[src/rtl/i2s_pkg.sv]
// Shared types and helpers for the I2S transmitter slice.
package i2s_pkg;

    typedef enum logic {
        CH_LEFT  = 1'b0,
        CH_RIGHT = 1'b1
    } channel_e;

    // System clocks per full left+right frame.
    function automatic int unsigned clks_per_frame(input int unsigned bclk_div,
                                                   input int unsigned slot_bits);
        return 4 * bclk_div * slot_bits;
    endfunction

endpackage

[src/rtl/i2s_bclk_gen.sv]
// Bit-clock divider: toggles bclk_o every bclk_div_p system clocks and flags
// the cycle in which bclk_o is being registered 1->0.
module i2s_bclk_gen #(
    parameter int unsigned bclk_div_p = 4
) (
    input  logic clk_i,
    input  logic reset_i,
    output logic bclk_o,
    output logic fall_o
);

    localparam int unsigned cnt_w = (bclk_div_p > 1) ? $clog2(bclk_div_p) : 1;

    logic [cnt_w-1:0] cnt;
    logic             term;

    assign term   = (cnt == cnt_w'(bclk_div_p - 1));
    assign fall_o = term & bclk_o;

    always_ff @(posedge clk_i) begin
        if (reset_i) begin
            cnt    <= '0;
            bclk_o <= 1'b0;
        end else if (term) begin
            cnt    <= '0;
            bclk_o <= ~bclk_o;
        end else begin
            cnt    <= cnt + 1'b1;
        end
    end

endmodule

[src/rtl/i2s_tx.sv]
// I2S DAC transmitter: single-entry hold buffer feeding a per-slot shift
// register, MSB first with the standard one-bit delay after word-select.
module i2s_tx
    import i2s_pkg::*;
#(
    parameter int unsigned width_p     = 24,
    parameter int unsigned bclk_div_p  = 4,
    parameter int unsigned slot_bits_p = 32
) (
    input  logic               clk_i,
    input  logic               reset_i,
    input  logic [width_p-1:0] data_i,
    input  logic               valid_i,
    output logic               ready_o,
    output logic               bclk_o,
    output logic               lrclk_o,
    output logic               sdata_o,
    output logic               underrun_o
);

    localparam int unsigned pos_w = $clog2(slot_bits_p);

    logic               fall;
    logic               hold_valid;
    logic [width_p-1:0] hold_data;
    logic [width_p-1:0] shift;
    logic [pos_w-1:0]   pos;
    logic               wrap;
    channel_e           channel;

    i2s_bclk_gen #(
        .bclk_div_p(bclk_div_p)
    ) u_bclk_gen (
        .clk_i  (clk_i),
        .reset_i(reset_i),
        .bclk_o (bclk_o),
        .fall_o (fall)
    );

    assign ready_o = ~hold_valid;
    assign wrap    = (pos == pos_w'(slot_bits_p - 1));

    always_ff @(posedge clk_i) begin
        if (reset_i) begin
            hold_valid <= 1'b0;
            hold_data  <= '0;
            shift      <= '0;
            pos        <= pos_w'(slot_bits_p - 1);
            channel    <= CH_RIGHT;
            lrclk_o    <= 1'b0;
            sdata_o    <= 1'b0;
            underrun_o <= 1'b0;
        end else begin
            underrun_o <= 1'b0;

            // Fill and drain never coincide: filling needs the buffer empty,
            // draining needs it full.
            if (valid_i && ready_o) begin
                hold_valid <= 1'b1;
                hold_data  <= data_i;
            end

            if (fall) begin
                if (wrap) begin
                    pos     <= '0;
                    channel <= (channel == CH_LEFT) ? CH_RIGHT : CH_LEFT;
                    lrclk_o <= (channel == CH_LEFT);
                    sdata_o <= 1'b0;
                    if (hold_valid) begin
                        shift      <= hold_data;
                        hold_valid <= 1'b0;
                    end else begin
                        shift      <= '0;
                        underrun_o <= 1'b1;
                    end
                end else begin
                    pos <= pos + 1'b1;
                    // New position pos+1 lies in 1..width_p exactly when pos < width_p.
                    if (pos < pos_w'(width_p)) begin
                        sdata_o <= shift[width_p-1];
                        shift   <= shift << 1;
                    end else begin
                        sdata_o <= 1'b0;
                    end
                end
            end
        end
    end

endmodule
[config.mk]
export PLATFORM = asap7
export DESIGN_NAME = i2s_tx
export DESIGN_NICKNAME = d
export VERILOG_FILES = /design/src/rtl/i2s_pkg.sv /design/src/rtl/i2s_bclk_gen.sv /design/src/rtl/i2s_tx.sv
export SDC_FILE = /design/constraint.sdc
export NUM_CORES = 1
export LEC_CHECK = 0
export CORE_MARGIN = 1.5
export CORE_UTILIZATION = 40
export CORNER = TC
export DETAILED_ROUTE_END_ITERATION = 6
export DONT_BUFFER_PORTS = 1
export GPL_TIMING_DRIVEN = 1
export PLACE_DENSITY = 0.55
export SKIP_CTS_REPAIR_TIMING = 1
export SYNTH_ARGS = -nofsm -noshare
export SYNTH_HDL_FRONTEND = slang
export SYNTH_HIERARCHICAL = 1
export SYNTH_MINIMUM_KEEP_SIZE = 0
export SYNTH_SLANG_ARGS = --single-unit
[constraint.sdc]
# times in ps, capacitances in fF
create_clock -name clk_i -period 333 [get_ports clk_i]
set_input_delay 33.3 -clock clk_i [delete_from_list [all_inputs] [get_ports clk_i]]
set_output_delay 33.3 -clock clk_i [all_outputs]
set_load 0.5 [all_outputs]
## After elaboration in Yosys (flattened, before gate mapping)

Cells that the tools add are included.

- Bits in registers: 61
- Input bits: 27
- Output and inout port bits: 5

- Add/sub/neg operators: 2
- Order comparisons: 1
- Eq/ne operators: 2
- Multiplexer cells: 12
- Bitwise gates (word level): 6
- Reductions and logical operators: 6

Operators by type and width:

| operator | count |
|---|---|
| 24-bit two-way mux | 3 |
| 1-bit two-way mux | 8 |
| 5-bit by 1-bit adder with 5-bit output, second input constant | 1 |
| 5-bit equality test, second input constant | 1 |
| 5-bit less-than comparator, second input constant | 1 |
| 5-bit two-way mux | 1 |
| 1-bit inverter | 5 |
| 2-bit AND reduction | 2 |
| 3-bit OR reduction | 1 |
| 2-bit by 1-bit adder with 2-bit output, second input constant | 1 |
| 2-bit equality test, second input constant | 1 |
| 2-bit nonzero test | 1 |
| 2-bit OR reduction | 1 |
| 1-bit AND | 1 |
| 1-bit logical AND | 1 |

## Logic depth before layout (Yosys ltp)

- Depth in word-level cells: 6
- Mapped depth: 6
- Mapped depth without buffers: 5

## By module

The synthesis kept the hierarchy.

Modules (own cells, without submodules):

| module | instances | cells an instance | area each (µm²) | sequential area each (µm²) |
|---|---|---|---|---|
| i2s_tx | 1 | 297 | 41.553 | 16.913 |
| i2s_bclk_gen | 1 | 12 | 1.662 | 0.875 |

## Worst setup path after synthesis

No wires, ideal clock.

- Path kind: reg2reg
- From: register u_bclk_gen.cnt[0]
- To: register shift[15]
- Setup time: 21.1 ps
- Arrival: 233.0 ps
- Required time: 311.9 ps
- Setup slack: 78.8 ps
- Cell stages (with the launch flop): 7
- Buffers on the path: 1
- Path through: DFFHQNx1 OR3x1 INVx1 INVx1 AO21x2 BUFx3 AOI221x1

- Longest elaborated chain between the ends: 3

Ends and longest elaborated chain:

| element | line | source |
|---|---|---|
| start: declaration | i2s_bclk_gen.sv:14 | `logic [cnt_w-1:0] cnt;` |
| start signal: assignment | i2s_bclk_gen.sv:28 | `cnt <= cnt + 1'b1;` |
| 2-bit equality test | i2s_bclk_gen.sv:17 | `assign term = (cnt == cnt_w'(bclk_div_p - 1));` |
| 1-bit AND | i2s_bclk_gen.sv:18 | `assign fall_o = term & bclk_o;` |
| named net fall | i2s_tx.sv:23 | `logic fall;` |
| 2-bit AND reduction (no line) | n/a |  |
| end signal: assignment | i2s_tx.sv:70 | `shift <= hold_data;` |
| end signal: assignment | i2s_tx.sv:81 | `shift <= shift << 1;` |
| end: declaration | i2s_tx.sv:26 | `logic [width_p-1:0] shift;` |

The timed path passes the listed nets, and every way through them passes these cells.
A chain may end at the register's enable or synchronous reset.

## Worst setup path in the final report

- From: register u_bclk_gen.cnt[0]
- To: register shift[0]

Same word-level chain as after synthesis.

==> flow_summary.ini <==
[status]
status = complete, no violations

[floorplan]
ios = 32
start_util = 0.406
fp.dieW_um = 13.4
dieArea_um2 = 179
core_um2 = 106
num_rows = 38
die_h_um = 13.4

[routing]
ant_nets = 0
routed_wl_um = 821
drc = 0
wire_per_inst_um = 1.92
first_pass_iters = 3
viasPerCell = 6.77
num_vias = 2890
drt-initial-drc-count = 79

[sta]
finalClockSkew_ps = 4.83
tns_ps = 0
max_freq_mhz = 3540
worst-slew-pin-transition_ps = 182
relSlewSlack = 0.432
min_period_over_period = 0.849
slew_violations = 0
hold_viol_final = 0
setup_viol = 0
final.min_clock_period_ps = 283
rsz0062_at_grt = no

[worst_hold_path]
hold_path.class = primary input to flip-flop

[critical_path]
cp_cell_sequence = OR3x1 -> INVx1 -> INVx1 -> AO21x2 -> AO32x1
cp_common_cell = INVx1
cpMaxStageDelayCell = AO21x2
start_kind = flip-flop
critPathKind = flip-flop to flip-flop
cp-end-kind = flip-flop
path_max_fanout = 24
required_ps = 391
critical-path-max-stage-delay_ps = 72
arrival_ps = 341

[logic_synthesis]
avgSynthCellArea_um2 = 0.140
netlist.area_leader.share = 0.412
synth_warnings = 33
synth_top_cell_by_area = DFFHQNx1
syn_nets = 336
ys_seq_elements = 61
synth-seq-area-share = 0.412
synthesis.area_um2 = 43.2
synth_area_leaders = DFFHQNx1 (41%), AOI221x1 (11%), OA211x2 (7.0%)
synth_cell_types = 26
synth_cells = 309

[clocking]
cts_tree = built
cts-root-buf = BUFx2
ctsLongestPathBuffers = 2
cts.sinks = 61
clk_latency_ps = 62
path_clk_slew_ps = 30
numCtsBuffers = 9
ctsHtreeMaxLevel = 3

[job]
drv_cap = 0

[cells_and_area]
synthToLayoutAreaGrowth_pct = 12.4
n_antenna_cell = 0
finalNetCount = 373
drive_above_1_share = 0.379
final_area_um2 = 48.6

[global_route]
grt_max_degree = 49
grt_pass1_wl_um = 1310
grt.total_usage = 0.0572
overflow = 0
grt_pass1_vias = 2524

[placement]
routabilityCongestion = 0.513
io_buffers = 0
placed_area_um2 = 43.5
hpwl_um = 488

[power_and_ir_drop]
ir_drop_uv = 2400
p_leak_nw = 41.3
powerDensity_mw_per_mm2 = 8590
[stage by stage]
stage | total power (W) | hold slack, ps | setup slack (ps) | instances | utilization
after floorplan | 0.000279 | 44.5 | 78.8 | 309 | -
after global placement | 0.000279 | 32.0 | 55.8 | 360 | 0.409
after detailed placement | 0.000279 | 32.8 | 52.8 | 360 | 0.409
after CTS | 0.000404 | -41.2 | 47.8 | 376 | 0.422
after global routing | 0.000430 | 4.32 | 36.6 | 427 | 0.457
final | 0.000417 | 9.19 | 50.3 | 427 | 0.457
[power breakdown]
part | switching [W] | internal [W]
Clock | 0.0000752 | 0.0000573
Combinational | 0.0000239 | 0.0000273
Sequential | 0.00000749 | 0.000226
[cell usage after synthesis (all sizes together)]
| library cell | instances |
|---|---|
| AND3 | 2 |
| AND5 | 1 |
| OA211 | 26 |
| OR2 | 1 |
| OR4 | 24 |
| BUF | 33 |
| OA21 | 23 |
| DFFHQN | 61 |
| AOI21 | 2 |
| NAND2 | 27 |
| OAI21 | 26 |
| AND2 | 3 |
| AOI221 | 23 |
| NOR2 | 4 |
| OR5 | 2 |
| XOR2 | 2 |
| AO21 | 6 |
| AO32 | 1 |
| INV | 35 |
| AO31 | 1 |
| OR3 | 6 |
[cell type report]
cell class,count,area (um^2)
Multi-Input combinational cell,180,21.2
Clock buffer,16,1.34
Fill cell,534,57.8
Sequential cell,61,17.8
Inverter,35,1.53
Timing Repair Buffer,59,4.53
Tap cell,76,2.22
[cells by family (layout without fill, tap and decap cells)]
family,count (synthesis),count (layout),share of synthesized area
buffers and inverters,68,110,0.0989
AO/OA/AOI/OAI,108,108,0.330
XOR/XNOR,2,2,0.00776
flip-flops,61,61,0.412
AND/OR/NAND/NOR,70,70,0.152
[layer usage]
metal	wire length, um	GRT usage	vias up	part of all wire
M2	377	0.138	1594	0.46
M4	57	0.0265	25	0.069
M5	23	0.0259	0	0.028
M1	-	-	1182	-
M7	0	0	-	0
M6	0	0	0	0
M3	363	0.0926	89	0.44
[placed cells by master, fill, tap and decap left out, drive strengths merged]
master	Yosys	layout
XOR2	2	2
OR4	24	24
NAND2	27	27
OR2	1	1
AO21	6	6
AO31	1	1
OR3	6	6
AOI221	23	23
AND2	3	3
OAI21	26	26
INV	35	35
NOR2	4	4
OA21	23	23
AND5	1	1
AND3	2	2
DFFHQN	61	61
AOI21	2	2
AO32	1	1
OA211	26	26
BUF	33	75
OR5	2	2
[worst max-delay path: cells and delay by family, from the launching register on]
kind            cells  cell delay [ps]
compound gates      2              122
buf+inv             2               45
flops               1               71
simple gates        1               39
[worst paths after layout]
| path | cells past startpoint | endpoint | slack, ps | start |
|---|---|---|---|---|
| worst max-delay path | 5 | shift[0] | 50 | u_bclk_gen/cnt[0] |
| worst min-delay path | 3 | pos[4] | 9 | reset_i |
| worst max register to register | 5 | shift[0] | 50 | u_bclk_gen/cnt[0] |
| worst min register to register | 1 | shift[11] | 59 | shift[11] |
[registers in the layout (all words and copies together), names as in the netlist]
signal             count
hold_data             24
lrclk_o                1
channel                1
u_bclk_gen/bclk_o      1
pos                    5
shift                 24
hold_valid             1
underrun_o             1
sdata_o                1
u_bclk_gen/cnt         2
(Power assumes the default switching activity.)
